<file path="src/rtl/uart_pkg.sv">
// -----------------------------------------------------------------------------
// uart_pkg: shared types and helpers for the oversampling UART blocks.
//   rx_state_e    receiver FSM state encoding
//   PAR_*         parity mode constants for the PARITY parameter
//   par_expected  parity bit a correct frame carries for a data word
// -----------------------------------------------------------------------------
package uart_pkg;

    localparam int unsigned MAX_DATA_W = 9;

    localparam int unsigned PAR_NONE = 0;
    localparam int unsigned PAR_ODD  = 1;
    localparam int unsigned PAR_EVEN = 2;

    typedef enum logic [2:0] {
        ST_IDLE,
        ST_START,
        ST_DATA,
        ST_PARITY,
        ST_STOP,
        ST_DELIVER,
        ST_BREAK
    } rx_state_e;

    // Data is zero-extended to MAX_DATA_W, which leaves its XOR unchanged.
    function automatic logic par_expected(input logic [MAX_DATA_W-1:0] d,
                                          input int unsigned           mode);
        par_expected = (mode == PAR_ODD) ? ~(^d) : (^d);
    endfunction

endpackage

</file>
<file path="src/rtl/uart_baud_tick.sv">
// -----------------------------------------------------------------------------
// uart_baud_tick: divides clk_i by CLK_DIV into a one-clock tick enable.
//   clk_i      system clock
//   rst_i      asynchronous active-high reset
//   restart_i  realign the divider; first tick follows CLK_DIV clocks later
//   tick_o     registered one-clock tick, every CLK_DIV clocks
// -----------------------------------------------------------------------------
module uart_baud_tick #(
    parameter int unsigned CLK_DIV = 7
) (
    input  logic clk_i,
    input  logic rst_i,
    input  logic restart_i,
    output logic tick_o
);

    localparam int unsigned CW = (CLK_DIV > 1) ? $clog2(CLK_DIV) : 1;

    logic [CW-1:0] cnt_q;
    logic [CW-1:0] cnt_d;
    logic          tick_q;

    // Next count: restart or wrap to 0, otherwise increment.
    always_comb begin
        cnt_d = cnt_q;
        if (restart_i || (cnt_q == CW'(CLK_DIV - 1))) begin
            cnt_d = '0;
        end else begin
            cnt_d = cnt_q + CW'(1);
        end
    end

    // Tick is registered off the next count so it lands exactly on the wrap.
    always_ff @(posedge clk_i or posedge rst_i) begin
        if (rst_i) begin
            cnt_q  <= '0;
            tick_q <= 1'b0;
        end else begin
            cnt_q  <= cnt_d;
            tick_q <= (cnt_d == CW'(CLK_DIV - 1));
        end
    end

    assign tick_o = tick_q;

endmodule

</file>
<file path="src/rtl/uart_rx_os.sv">
// -----------------------------------------------------------------------------
// uart_rx_os: oversampling UART receiver with majority vote and valid/ready out.
//   clk_i         system clock
//   rst_i         asynchronous active-high reset
//   rx_i          asynchronous serial line, idle high
//   data_o        received word, LSB first on the wire
//   valid_o       data_o and error flags hold a word
//   ready_i       consumer accepts on valid_o && ready_i
//   frame_err_o   a stop bit was sampled low
//   parity_err_o  parity bit mismatch (0 when PARITY = PAR_NONE)
//   overrun_o     one-clock pulse when a finished word is dropped
//   busy_o        receiver is not idle
// -----------------------------------------------------------------------------
module uart_rx_os
    import uart_pkg::*;
#(
    parameter int unsigned CLK_DIV     = 7,
    parameter int unsigned OVERSAMPLE  = 16,
    parameter int unsigned DATA_W      = 8,
    parameter int unsigned PARITY      = 0,
    parameter int unsigned STOP_BITS   = 1,
    parameter int unsigned SYNC_STAGES = 2
) (
    input  logic              clk_i,
    input  logic              rst_i,
    input  logic              rx_i,
    output logic [DATA_W-1:0] data_o,
    output logic              valid_o,
    input  logic              ready_i,
    output logic              frame_err_o,
    output logic              parity_err_o,
    output logic              overrun_o,
    output logic              busy_o
);

    localparam int unsigned SW = $clog2(OVERSAMPLE);
    localparam int unsigned BW = $clog2(DATA_W);
    localparam int unsigned M  = OVERSAMPLE / 2;

    logic [SYNC_STAGES-1:0] sync_q;
    logic                   rx_prev_q;
    rx_state_e              state_q;
    logic [SW-1:0]          samp_q;
    logic [BW-1:0]          bit_q;
    logic [DATA_W-1:0]      shift_q;
    logic [1:0]             vote_q;
    logic                   ferr_q;
    logic                   perr_q;
    logic [DATA_W-1:0]      data_q;
    logic                   valid_q;
    logic                   frame_err_q;
    logic                   parity_err_q;
    logic                   overrun_q;

    logic rx_s;
    logic tick;
    logic restart_c;
    logic voted_c;
    logic decide_c;
    logic bit_end_c;

    assign rx_s = sync_q[SYNC_STAGES-1];

    // Input synchroniser; resets to idle-high so a low line yields a real edge.
    always_ff @(posedge clk_i or posedge rst_i) begin
        if (rst_i) begin
            sync_q    <= '1;
            rx_prev_q <= 1'b1;
        end else begin
            sync_q    <= {sync_q[SYNC_STAGES-2:0], rx_i};
            rx_prev_q <= rx_s;
        end
    end

    // Start detection, vote and per-bit decision/end strobes.
    always_comb begin
        restart_c = (state_q == ST_IDLE) && rx_prev_q && !rx_s;
        voted_c   = (vote_q[0] & vote_q[1]) | (vote_q[0] & rx_s) | (vote_q[1] & rx_s);
        decide_c  = tick && (samp_q == SW'(M + 1));
        bit_end_c = tick && (samp_q == SW'(OVERSAMPLE - 1));
    end

    uart_baud_tick #(
        .CLK_DIV (CLK_DIV)
    ) u_tick (
        .clk_i     (clk_i),
        .rst_i     (rst_i),
        .restart_i (restart_c),
        .tick_o    (tick)
    );

    // Receive FSM, sample counter, shift register and output register.
    always_ff @(posedge clk_i or posedge rst_i) begin
        if (rst_i) begin
            state_q      <= ST_IDLE;
            samp_q       <= '0;
            bit_q        <= '0;
            shift_q      <= '0;
            vote_q       <= '0;
            ferr_q       <= 1'b0;
            perr_q       <= 1'b0;
            data_q       <= '0;
            valid_q      <= 1'b0;
            frame_err_q  <= 1'b0;
            parity_err_q <= 1'b0;
            overrun_q    <= 1'b0;
        end else begin
            overrun_q <= 1'b0;
            if (valid_q && ready_i) begin
                valid_q <= 1'b0;
            end

            // Sample index within the bit; the first two vote samples are kept.
            if (tick && (state_q != ST_IDLE)) begin
                samp_q <= (samp_q == SW'(OVERSAMPLE - 1)) ? '0 : samp_q + SW'(1);
                if (samp_q == SW'(M - 1)) vote_q[0] <= rx_s;
                if (samp_q == SW'(M))     vote_q[1] <= rx_s;
            end

            unique case (state_q)
                ST_IDLE: begin
                    if (restart_c) begin
                        state_q <= ST_START;
                        samp_q  <= '0;
                        bit_q   <= '0;
                        ferr_q  <= 1'b0;
                        perr_q  <= 1'b0;
                    end
                end
                ST_START: begin
                    if (decide_c && voted_c) begin
                        state_q <= ST_IDLE;
                    end else if (bit_end_c) begin
                        state_q <= ST_DATA;
                        bit_q   <= '0;
                    end
                end
                ST_DATA: begin
                    if (decide_c) begin
                        shift_q <= {voted_c, shift_q[DATA_W-1:1]};
                    end
                    if (bit_end_c) begin
                        if (bit_q == BW'(DATA_W - 1)) begin
                            bit_q   <= '0;
                            state_q <= (PARITY != PAR_NONE) ? ST_PARITY : ST_STOP;
                        end else begin
                            bit_q <= bit_q + BW'(1);
                        end
                    end
                end
                ST_PARITY: begin
                    if (decide_c) begin
                        perr_q <= (voted_c != par_expected(MAX_DATA_W'(shift_q), PARITY));
                    end
                    if (bit_end_c) begin
                        state_q <= ST_STOP;
                        bit_q   <= '0;
                    end
                end
                ST_STOP: begin
                    // Leave at the final stop decision so back-to-back frames fit.
                    if (decide_c) begin
                        if (!voted_c) ferr_q <= 1'b1;
                        if (bit_q == BW'(STOP_BITS - 1)) state_q <= ST_DELIVER;
                    end
                    if (bit_end_c) begin
                        bit_q <= bit_q + BW'(1);
                    end
                end
                ST_DELIVER: begin
                    if (!valid_q || ready_i) begin
                        data_q       <= shift_q;
                        frame_err_q  <= ferr_q;
                        parity_err_q <= perr_q;
                        valid_q      <= 1'b1;
                    end else begin
                        overrun_q <= 1'b1;
                    end
                    state_q <= (ferr_q && !rx_s) ? ST_BREAK : ST_IDLE;
                end
                ST_BREAK: begin
                    if (rx_s) state_q <= ST_IDLE;
                end
                default: state_q <= ST_IDLE;
            endcase
        end
    end

    assign data_o       = data_q;
    assign valid_o      = valid_q;
    assign frame_err_o  = frame_err_q;
    assign parity_err_o = parity_err_q;
    assign overrun_o    = overrun_q;
    assign busy_o       = (state_q != ST_IDLE);

endmodule

</file>
<file path="config.mk">
export PLATFORM = asap7
export DESIGN_NAME = uart_rx_os
export DESIGN_NICKNAME = d
export VERILOG_FILES = /design/src/rtl/uart_pkg.sv /design/src/rtl/uart_baud_tick.sv /design/src/rtl/uart_rx_os.sv
export SDC_FILE = /design/constraint.sdc
export NUM_CORES = 1
export LEC_CHECK = 0
export BUFFER_PORTS_ARGS = -buffer_cell BUFx4_ASAP7_75t_R
export CORE_ASPECT_RATIO = 0.8
export CORE_MARGIN = 2.5
export CORE_UTILIZATION = 40
export CORNER = TC
export DETAILED_ROUTE_END_ITERATION = 8
export PLACE_DENSITY_LB_ADDON = 0.3
export SLEW_MARGIN = 20
export SYNTH_ARGS = -nofsm -noshare
export SYNTH_HDL_FRONTEND = slang
export SYNTH_HIERARCHICAL = 1
export SYNTH_MINIMUM_KEEP_SIZE = 0
export SYNTH_SLANG_ARGS = --single-unit
</file>
<file path="constraint.sdc">
# times in ps, capacitances in fF
create_clock -name clk_i -period 290 [get_ports clk_i]
set_clock_uncertainty 15 [all_clocks]
set_input_delay 43.5 -clock clk_i [delete_from_list [all_inputs] [get_ports clk_i]]
set_output_delay 43.5 -clock clk_i [all_outputs]
set_load 5 [all_outputs]
</file>
==> results by group, run 1 <==
Cells and area
  – Core Util, Final: a little over half
  – Final Instance Count excl. Fillers: around 350
  – Area grow syn2layout: 23.7%
  – Final #Nets: 294
  – Filler Cells Inserted: 417
  – Layout cell share with drive strength beyond 1: 34.7%
  – Ant diodes: 0
  – Highest-count cells in the layout ignoring fill and taps: DFFASRHQNx1, TIEHIx1, INVx1

Floorplanning
  – FP Rows: 28
  – I/O Pins: 17
  – Die area: 191 µm²
  – Core Footprint: 73.9 µm²
  – Die width: 14.9 µm
  – Chip height: 12.9 µm
  – Initial Util: approximately 42%

Clocking
  – Clock Sinks: 41
  – Worst-Skew Late Latency: 56 ps
  – Clk pin slew, worst setup/hold paths: 40 ps
  – H-tree depth: 2
  – Clock Tree Buf Depth: 2
  – Cts bufs inserted: 5
  – CTS tree: built
  – CTS root buf: BUFx2

Global route
  – M2 Usage GRT: under 10%
  – Vias in the first global route: 1764
  – GRT M3 Usage: 5.61%
  – GR peak layer: M2
  – GRT Util Overall: around 3.4%
  – M4 Usage GRT: 1.23%
  – Largest net degree at the start of global routing: 18
  – Global-route wire length before repair: about 860 µm
  – GR Overflow Total: 0

Power and ir drop
  – Leak: around 29 nW
  – PwrDens: roughly 19000 nW/µm²
  – Max IR drop VDD: around 0.0056 V
  – Power Total: 0.000717 W

Routing
  – Drt first-iter violations: between 50 and 60
  – Drt drc: 0
  – Wire per inst: 1.50 µm
  – Vias per cell: 6.04
  – Pre-antenna DRT Iters: 4
  – DRT Wirelength: approximately 520 µm
  – Wl on M2: 242 µm
  – M4 WL post-DR: 44 µm
  – Final ANT Viol Nets: 0
  – Vias after detailed routing: 2095
  – M3 WL post-DR: 225 µm

Logic synthesis
  – Yosys cell types: 32
  – Top_reg_cell synth: DFFASRHQNx1
  – Synth Register Bits: 41
  – Syn_area_per_cell: around 0.15 µm²
  – Syn Inst Count: around 210
  – Mapped Area: approximately 31 µm²
  – Yosys warning count: 33
  – Post-synth ARST share: 100%
  – Seq/Total Area, Yosys: roughly 50%

STA
  – Fin. max-slew vios: 0
  – Final cycle utilization of the critical path: 98.8%
  – Final setup violation count: 0
  – Slew HR: 55.0%
  – Final Worst Setup Slack: around 3.4 ps
  – Tmin final: 287 ps
  – Worst-Margin Slew: 144 ps
  – Final hold violation count: 0
  – Fmax: 3.49 GHz

Run
  – Max-cap violations: 0

Setup path
  – Crit Path Class: register to register
  – Worst EP arrival: 311 ps
  – Path depth of the worst reg2reg path: 6
  – Crit. End Element: register
  – R2R Path Start: state_q[1]
  – R2R setup slack: 3 ps
  – Crit Path Max Fanout: 9
  – CP required: around 310 ps
  – Startpoint type of the worst setup path: register
  – Worst r2r dst: shift_q[7]

Min path
  – Hold endpoint: sync_q[0]
  – Min-delay src: rx_i
  – Min-Delay Path Depth: 3
  – Worst min-delay path class: input pin to register

Placed design
  – Pre-CTS setup slack: 5.07 ps
  – Gpl congestion: 0.560
  – Hpwl dp: approximately 400 µm
  – Placed cells: 330
  – I/O Buffers: 16

Outcome
  – Outcome: finished, final reports clean
[worst max path at each step]
| stage | startpoint | end | slack, ps |
|---|---|---|---|
| floorplan | state_q[2] | bit_q[1] | -4 |
| global placement | vote_q[1] | state_q[0] | 6 |
| detailed placement | vote_q[1] | state_q[0] | 5 |
| CTS | state_q[2] | u_tick/tick_o | 1 |
| global route | vote_q[1] | state_q[0] | -0.1 |
| finish | state_q[1] | shift_q[7] | 3 |
[sequential cells by signal, indices dropped and copies added (netlist names), 2 cells and up]
name,count
data_o,8
shift_q,8
samp_q,4
bit_q,3
state_q,3
u_tick/cnt_q,3
sync_q,2
vote_q,2
[cells by family after synthesis]
group / share of synthesized area [%]
flip-flops: 50.0
other: 0.281
adder cells (fa/ha/maj): 0.422
buffers and inverters: 6.56
AND/OR/NAND/NOR: 21.4
AO/OA/AOI/OAI: 17.2
XOR/XNOR: 4.13
[area by class of cell]
type                    instances  area, µm²  share of cell area, %
clock buffers                   6      0.539                   1.40
tie cells                      41       1.79                   4.66
flip-flops and latches         41       15.5                   40.4
repair buffers                 39       3.75                   9.74
well taps                      56       1.63                   4.24
multi-input cells             127       13.4                   34.9
inverters                      35       1.62                   4.21
clock inverters                 2      0.160                  0.417
[repair_timing]
action / CTS / global route
hold endpoints to repair: 6 / 0
cloned: 0 / 0
setup buffers: 2 / 2
hold buffers: 5 / 0
pin swaps: 1 / 1
gates resized for setup: 0 / 2
endpoints found under the setup margin: 3 / 4
[per-stage QoR]
stage	TNS, ps	hold slack [ps]	cell area, µm²
global placement	0	32.7	36.9
floorplan	-8.48	16.0	32.8
finish	0	9.00	38.5
detailed placement	0	33.1	36.9
CTS	0	6.75	38.3
global route	-0.139	4.90	38.5
[synthesized netlist by cell type (all sizes together) (2+ instances only)]
| master | instances | area share, % |
|---|---|---|
| INV | 35 | 5.2 |
| OR3 | 4 | 1.1 |
| OAI22 | 2 | 0.94 |
| NAND2 | 19 | 5.3 |
| AND2 | 11 | 3.1 |
| NOR2 | 4 | 1.1 |
| BUF | 4 | 1.4 |
| NOR3 | 2 | 1.0 |
| OR4 | 7 | 2.3 |
| OA211 | 4 | 1.5 |
| OR2 | 3 | 0.84 |
| OR5 | 5 | 1.9 |
| AOI21 | 8 | 3.0 |
| DFFASRHQN | 41 | 50 |
| AND3 | 12 | 3.8 |
| OA21 | 17 | 5.6 |
| XNOR2 | 8 | 4.1 |
| TIEHI | 2 | 0.28 |
| AO21 | 10 | 2.9 |
| OAI21 | 6 | 2.3 |
[metal layers]
metal	vias to the layer above	share of wire [%]
M7	-	0
M1	816	-
M3	83	43
M6	0	0
M5	0	1.7
M2	1184	46
M4	12	8.4
[where the power goes]
group / internal (W) / switching, W
clock: 0.0000322 / 0.0000557
sequential: 0.000205 / 0.0000360
combinational: 0.000184 / 0.000204
[worst max-delay path, cell delays in order, from the launching register on]
cell and delay (ps):
DFFASRHQNx1 73, BUFx3 27, INVx1 11, BUFx3 22, AND2x2 28, NAND3x1 53
OA21x2 38
No activity file was read; power rests on OpenSTA's default activity.
==> run 2, diff against run 1 <==
--- a/config.mk
+++ b/config.mk
@@ -5,12 +5,12 @@
 export SDC_FILE = /design/constraint.sdc
 export NUM_CORES = 1
 export LEC_CHECK = 0
-export BUFFER_PORTS_ARGS = -buffer_cell BUFx4_ASAP7_75t_R
 export CORE_ASPECT_RATIO = 0.8
 export CORE_MARGIN = 2.5
 export CORE_UTILIZATION = 40
 export CORNER = TC
 export DETAILED_ROUTE_END_ITERATION = 8
+export DONT_BUFFER_PORTS = 1
 export PLACE_DENSITY_LB_ADDON = 0.3
 export SLEW_MARGIN = 20
 export SYNTH_ARGS = -nofsm -noshare
==> run 2 against run 1 <==
Core utilization fell by 1.4 points; sequential share of layout area is 1.1 points higher; critical path depth unchanged; via count decreased by 2.4%; flip-flop and latch count is the same; final cell count shrank 2.6%; sequential power barely moved; count of clock-buffer cells in the layout increased by 1; combinational power down 9.5%; first-iteration DRC count shrank 25%; clock power is 18% higher; maximum frequency is 1.1% higher; largest cell class unchanged.
==> results by group, run 2 (synthesis results as in run 1) <==
Routing
  – Wl on M2: 236 µm (was 242 µm)
  – Final ANT Viol Nets: 0 (unchanged)
  – Vias per cell: 6.05 (was 6.04)
  – M3 WL post-DR: 228 µm (was 225 µm)
  – DRT Wirelength: 525 µm (was 522 µm)
  – Drt drc: 0 (unchanged)
  – Drt first-iter violations: 40 (was 53)
  – Wire per inst: 1.55 µm (was 1.50 µm)
  – M4 WL post-DR: 49 µm (was 44 µm)
  – Pre-antenna DRT Iters: 3 (was 4)
  – Vias after detailed routing: 2045 (was 2095)

STA
  – Final hold violation count: 0 (unchanged)
  – Slew HR: 80.1% (was 55.0%)
  – RSZ-0062 raised after global routing: no
  – Final setup violation count: 0 (unchanged)
  – Final cycle utilization of the critical path: 97.8% (was 98.8%)
  – Tmin final: 284 ps (was 287 ps)
  – Fin. max-slew vios: 0 (unchanged)
  – Worst-Margin Slew: 63.8 ps (was 144 ps)
  – Fmax: 3.53 GHz (was 3.49 GHz)
  – WHS: 12.3 ps (was 9.00 ps)

Global route
  – M4 Usage GRT: 1.31% (was 1.23%)
  – M2 Usage GRT: 8.58% (was 8.87%)
  – Largest net degree at the start of global routing: 20 (was 18)
  – Global-route wire length before repair: 862 µm (was 864 µm)
  – Vias in the first global route: 1774 (was 1764)
  – GRT M3 Usage: 5.67% (was 5.61%)
  – GR peak layer: M2 (unchanged)
  – GRT Util Overall: 3.39% (was 3.43%)
  – GR Overflow Total: 0 (unchanged)

Min path
  – Worst min-delay path class: input pin to register (unchanged)

Cells and area
  – Final #Nets: 285 (was 294)
  – Highest-count cells in the layout ignoring fill and taps: DFFASRHQNx1, TIEHIx1, INVx1 (unchanged)
  – Layout cell share with drive strength beyond 1: 31.9% (was 34.7%)
  – Area grow syn2layout: 20.4% (was 23.7%)
  – Area of all placed cells without fillers: 37.4 µm² (was 38.5 µm²)
  – Ant diodes: 0 (unchanged)

Clocking
  – Clock Tree Buf Depth: 2 (unchanged)
  – CTS tree: built (unchanged)
  – Clk pin slew, worst setup/hold paths: 39 ps (was 40 ps)
  – Post-CTS sizing: 0 (unchanged)
  – H-tree depth: 2 (unchanged)
  – Worst-Skew Late Latency: 55 ps (was 56 ps)
  – Cts bufs inserted: 5 (unchanged)
  – CTS root buf: BUFx2 (unchanged)
  – Clock Sinks: 41 (unchanged)

Floorplanning
  – Chip height: 12.9 µm (unchanged)
  – Die area: 191 µm² (unchanged)
  – Die width: 14.9 µm (unchanged)
  – Initial Util: 42.1% (unchanged)
  – FP Rows: 28 (unchanged)
  – Core Footprint: 73.9 µm² (unchanged)
  – I/O Pins: 17 (unchanged)

Setup path
  – CP required: 313 ps (was 314 ps)
  – Crit. End Element: register (unchanged)
  – Startpoint type of the worst setup path: register (unchanged)
  – Worst EP arrival: 307 ps (was 311 ps)
  – Crit Path Class: register to register (unchanged)
  – Crit Path Max Fanout: 18 (was 9)

Placed design
  – Placed Area: 35.5 µm² (was 36.9 µm²)
  – Hpwl dp: 404 µm (was 401 µm)
  – I/O Buffers: 0 (was 16)
  – Gpl congestion: 0.542 (was 0.560)

Power and ir drop
  – PwrDens: 18500 nW/µm² (was 18600 nW/µm²)
  – Leak: 27.2 nW (was 28.5 nW)
  – Max IR drop VDD: 0.00632 V (was 0.00557 V)

Run
  – Max-cap violations: 0 (unchanged)

Outcome
  – Outcome: finished, final reports clean (unchanged)
run 2: cell count changes in the layout (fill, tap and decap cells not counted):
cell | previous run | this run
INVx1 | 30 | 31
BUFx2 | 10 | 16
BUFx10 | 0 | 2
BUFx3 | 15 | 17
BUFx6f | 3 | 2
INVx2 | 4 | 3
BUFx4 | 16 | 0
INVx3 | 2 | 1
OR3x2 | 1 | 0
OR3x1 | 3 | 4
BUFx8 | 1 | 0
run 2: routing by layer:
layer	vias up	share of wire, %
M1	798	-
M7	-	0
M4	12	9.3
M3	90	43
M5	0	1.7
M2	1145	45
M6	0	0
run 2: worst paths after layout:
kind | start | end | slack [ps] | cells after the start
worst max-delay path | state_q[2] | data_o[3] | 6 | 6
worst min-delay path | ready_i | valid_o | 12 | 4
worst max register to register | state_q[2] | data_o[3] | 6 | 6
worst min register to register | sync_q[0] | sync_q[1] | 30 | 1
max in group asynchronous | rst_i | sync_q[0] | 196 | 4
min in group asynchronous | rst_i | state_q[2] | 13 | 4
run 2: layout make-up:
type	count	area, µm²
Sequential cell	41	15.5
Timing Repair Buffer	30	2.58
Fill cell	392	36.5
Multi-Input combinational cell	127	13.4
Tap cell	56	1.63
Tie cell	41	1.79
Clock inverter	1	0.0875
Inverter	35	1.60
Clock buffer	7	0.773
run 2: worst max-delay path, stage by stage, from the launching register on:
cell and delay [ps]:
DFFASRHQNx1 77, INVx1 27, AND2x2 34, OA211x2 41, BUFx6f 26, NAND2x1 16, OA21x2 24
run 2: where the power goes:
part	total (W)	leakage (nW)	switching [W]	internal (W)
clock network	0.000104	1.06	0.0000555	0.0000481
logic	0.000351	19.5	0.000201	0.000150
registers	0.000239	6.60	0.0000340	0.000205
total	0.000693	27.2	0.000290	0.000403
run 2: timing repair:
action                                  in CTS  in global routing
setup buffers                                0                  2
endpoints found under the setup margin       0                 10
hold endpoints to repair                    44                  1
hold buffers                                10                  1
run 2: per-stage QoR:
step,instances,setup WS (ps),util [%],power [W],setup TNS [ps]
final,338,6.38,50.7,0.000693,0
after global routing,338,0.0927,50.7,0.000722,0
after CTS,335,1.31,50.3,0.000693,0
after detailed placement,317,7.16,48.1,0.000589,0
after global placement,317,9.94,48.1,0.000587,0
after floorplan,248,-4.35,-,0.000543,-8.48
==> run 3, diff against run 2 <==
--- a/config.mk
+++ b/config.mk
@@ -11,7 +11,9 @@
 export CORNER = TC
 export DETAILED_ROUTE_END_ITERATION = 8
 export DONT_BUFFER_PORTS = 1
+export MAX_ROUTING_LAYER = M5
 export PLACE_DENSITY_LB_ADDON = 0.3
+export RECOVER_POWER = 100
 export SLEW_MARGIN = 20
 export SYNTH_ARGS = -nofsm -noshare
 export SYNTH_HDL_FRONTEND = slang
==> constraint.sdc (replaced) <==
# times in ps, capacitances in fF
create_clock -name clk_i -period 290 [get_ports clk_i]
set_clock_uncertainty 15 [all_clocks]
set_input_delay 14.5 -clock clk_i [delete_from_list [all_inputs] [get_ports clk_i]]
set_output_delay 14.5 -clock clk_i [all_outputs]
set_load 5 [all_outputs]
==> run 3 against run 2 <==
Maximum frequency about the same; setup slack better by 0.21 ps; power down 1.6%; count of clock-buffer cells in the layout shrank 1; sequential share of layout area down 0.15 points; global-route usage up 1.1 points.
==> results by group, run 3 (synthesis results as in run 1) <==
Outcome
  – Outcome: finished, final reports clean (unchanged)

STA
  – Final hold violation count: 0 (unchanged)
  – Fmax: 3.53 GHz (about the same)
  – Slew HR: 72.0% (was 80.1%)
  – Final Worst Setup Slack: 6.59 ps (was 6.38 ps)
  – Final cycle utilization of the critical path: 97.7% (was 97.8%)
  – RSZ-0062 raised after global routing: no (unchanged)
  – Final setup violation count: 0 (unchanged)
  – Tmin final: 283 ps (was 284 ps)
  – Worst-Margin Slew: 89.7 ps (was 63.8 ps)
  – Fin. max-slew vios: 0 (unchanged)

Floorplanning
  – Die area: 191 µm² (unchanged)
  – FP Rows: 28 (unchanged)
  – Die width: 14.9 µm (unchanged)
  – I/O Pins: 17 (unchanged)
  – Chip height: 12.9 µm (unchanged)
  – Initial Util: 42.1% (unchanged)
  – Core Footprint: 73.9 µm² (unchanged)

Setup path
  – Crit Path Max Fanout: 4 (was 18)
  – Largest delay share family, worst path: simple AND/OR/NAND/NOR gates (was flip-flops)
  – Critical path endpoint: state_q[0] (was data_o[3])
  – Crit path cell chain: MAJx2 > OR5x1 > OA211x2 > OR4x1 > OAI21x1 (was INVx1 > AND2x2 > OA211x2 > BUFx6f > NAND2x1 > OA21x2)
  – Path depth of the worst reg2reg path: 5 (was 6)
  – Worst r2r dst: state_q[0] (was data_o[3])
  – CP required: 313 ps (about the same)
  – Worst path max stage delay: 72 ps (was 77 ps)
  – Setup crit start: vote_q[1] (was state_q[2])
  – Crit Path Class: register to register (unchanged)
  – Startpoint type of the worst setup path: register (unchanged)
  – CP max-delay cell: DFFASRHQNx1 (unchanged)
  – R2R setup slack: 7 ps (was 6 ps)
  – Buffer and inverter count on the worst path: 0 (was 2)
  – Crit. End Element: register (unchanged)
  – Worst EP arrival: 306 ps (was 307 ps)
  – R2R Path Start: vote_q[1] (was state_q[2])
  – Worst path depth: 5 (was 6)

Power and ir drop
  – Leak: 26.9 nW (was 27.2 nW)
  – PwrDens: 18200 nW/µm² (was 18500 nW/µm²)
  – Max IR drop VDD: 0.00587 V (was 0.00632 V)
  – Power Total: 0.000682 W (was 0.000693 W)

Cells and area
  – Filler Cells Inserted: 414 (was 392)
  – Core Util, Final: 50.8% (was 50.7%)
  – Ant diodes: 0 (unchanged)
  – Area grow syn2layout: 20.8% (was 20.4%)
  – Highest-count cells in the layout ignoring fill and taps: DFFASRHQNx1, TIEHIx1, INVx1 (unchanged)
  – Layout cell share with drive strength beyond 1: 33.3% (was 31.9%)
  – Final #Nets: 291 (was 285)

Global route
  – GRT Util Overall: 4.46% (was 3.39%)
  – Global-route wire length before repair: 872 µm (was 862 µm)
  – Largest net degree at the start of global routing: 20 (unchanged)
  – Vias in the first global route: 1826 (was 1774)
  – GR Overflow Total: 0 (unchanged)

Routing
  – Wire per inst: 1.54 µm (was 1.55 µm)
  – Vias per cell: 6.04 (was 6.05)
  – M3 WL post-DR: 237 µm (was 228 µm)
  – M4 WL post-DR: 40 µm (was 49 µm)
  – Final ANT Viol Nets: 0 (unchanged)
  – Drt drc: 0 (unchanged)
  – Drt first-iter violations: 28 (was 40)
  – Wl on M2: 242 µm (was 236 µm)
  – DRT Wirelength: 529 µm (was 525 µm)
  – Vias after detailed routing: 2077 (was 2045)
  – Pre-antenna DRT Iters: 3 (unchanged)

Min path
  – Worst min-delay path class: input pin to register (unchanged)

Placed design
  – I/O Buffers: 0 (unchanged)
  – Hpwl dp: 405 µm (was 404 µm)
  – Gpl congestion: 0.597 (was 0.542)
  – Pre-CTS setup slack: 5.24 ps (was 7.16 ps)

Clocking
  – Worst-Skew Late Latency: 56 ps (was 55 ps)
  – Clock Tree Buf Depth: 2 (unchanged)
  – Cts bufs inserted: 5 (unchanged)
  – CTS root buf: BUFx2 (unchanged)
  – Clock Sinks: 41 (unchanged)
  – H-tree depth: 2 (unchanged)
  – Clk pin slew, worst setup/hold paths: 37 ps (was 39 ps)
  – CTS tree: built (unchanged)

Run
  – Max-cap violations: 0 (unchanged)
==> run 3: changes by cell type in the layout (fill, tap and decap cells not counted) <==
cell / before / now
BUFx10: 2 / 1
INVx4: 1 / 0
BUFx2: 16 / 29
BUFx3: 17 / 11
INVx3: 1 / 3
BUFx6f: 2 / 1
==> run 3: tightest hold or removal path: cells and delay by family <==
kind	cells	cell delay (ps)
buffers and inverters	5	83
==> run 3: how the worst min path moves through the flow <==
stage	startpoint	to	slack, ps	cells past startpoint
floorplan	rst_i	u_tick/cnt_q[0]	-13	1
global placement	rx_i	sync_q[0]	-11	0
detailed placement	rx_i	sync_q[0]	-11	0
CTS	rx_i	sync_q[0]	3	5
global route	rx_i	sync_q[0]	4	5
finish	rx_i	sync_q[0]	6	5
==> run 3: final cells by class <==
type                    count  area (µm²)  area share, %
repair buffers             36        2.86           7.61
well taps                  56        1.63           4.35
clock buffers               6       0.569           1.51
flip-flops and latches     41        15.5           41.4
inverters                  35        1.60           4.27
multi-input cells         127        13.4           35.7
clock inverters             2       0.146          0.388
tie cells                  41        1.79           4.77
==> run 3: repair_timing <==
action | 4_1_cts | 5_1_grt
endpoints found under the setup margin | 0 | 10
gates resized for setup | 0 | 0
setup buffers | 0 | 2
hold buffers | 17 | 0
hold endpoints to repair | 54 | 0
==> run 3: stage by stage <==
stage / setup TNS [ps] / hold WS, ps / cell area, µm² / std cells
2_1_floorplan: -8.48 / -13.0 / 32.8 / 248
3_3_place_gp: 0 / -10.8 / 35.5 / 317
3_5_place_dp: 0 / -10.8 / 35.5 / 317
4_1_cts: 0 / 3.27 / 37.5 / 342
5_1_grt: 0 / 3.78 / 37.6 / 344
6_report: 0 / 6.21 / 37.6 / 344
==> run 3: power breakdown <==
group	switching [W]	total (W)	internal, W	leakage (nW)
Clock	0.0000566	0.0000915	0.0000349	0.801
Sequential	0.0000340	0.000239	0.000205	6.60
Combinational	0.000202	0.000352	0.000150	19.5
==> run 3: metal layers <==
layer	track usage, %	share of wire, %	up-vias
M1	-	-	810
M2	8.59	46	1175
M3	5.82	45	83
M4	1.27	7.6	9
M5	1.08	1.9	0
M6	-	0	0
M7	-	0	-
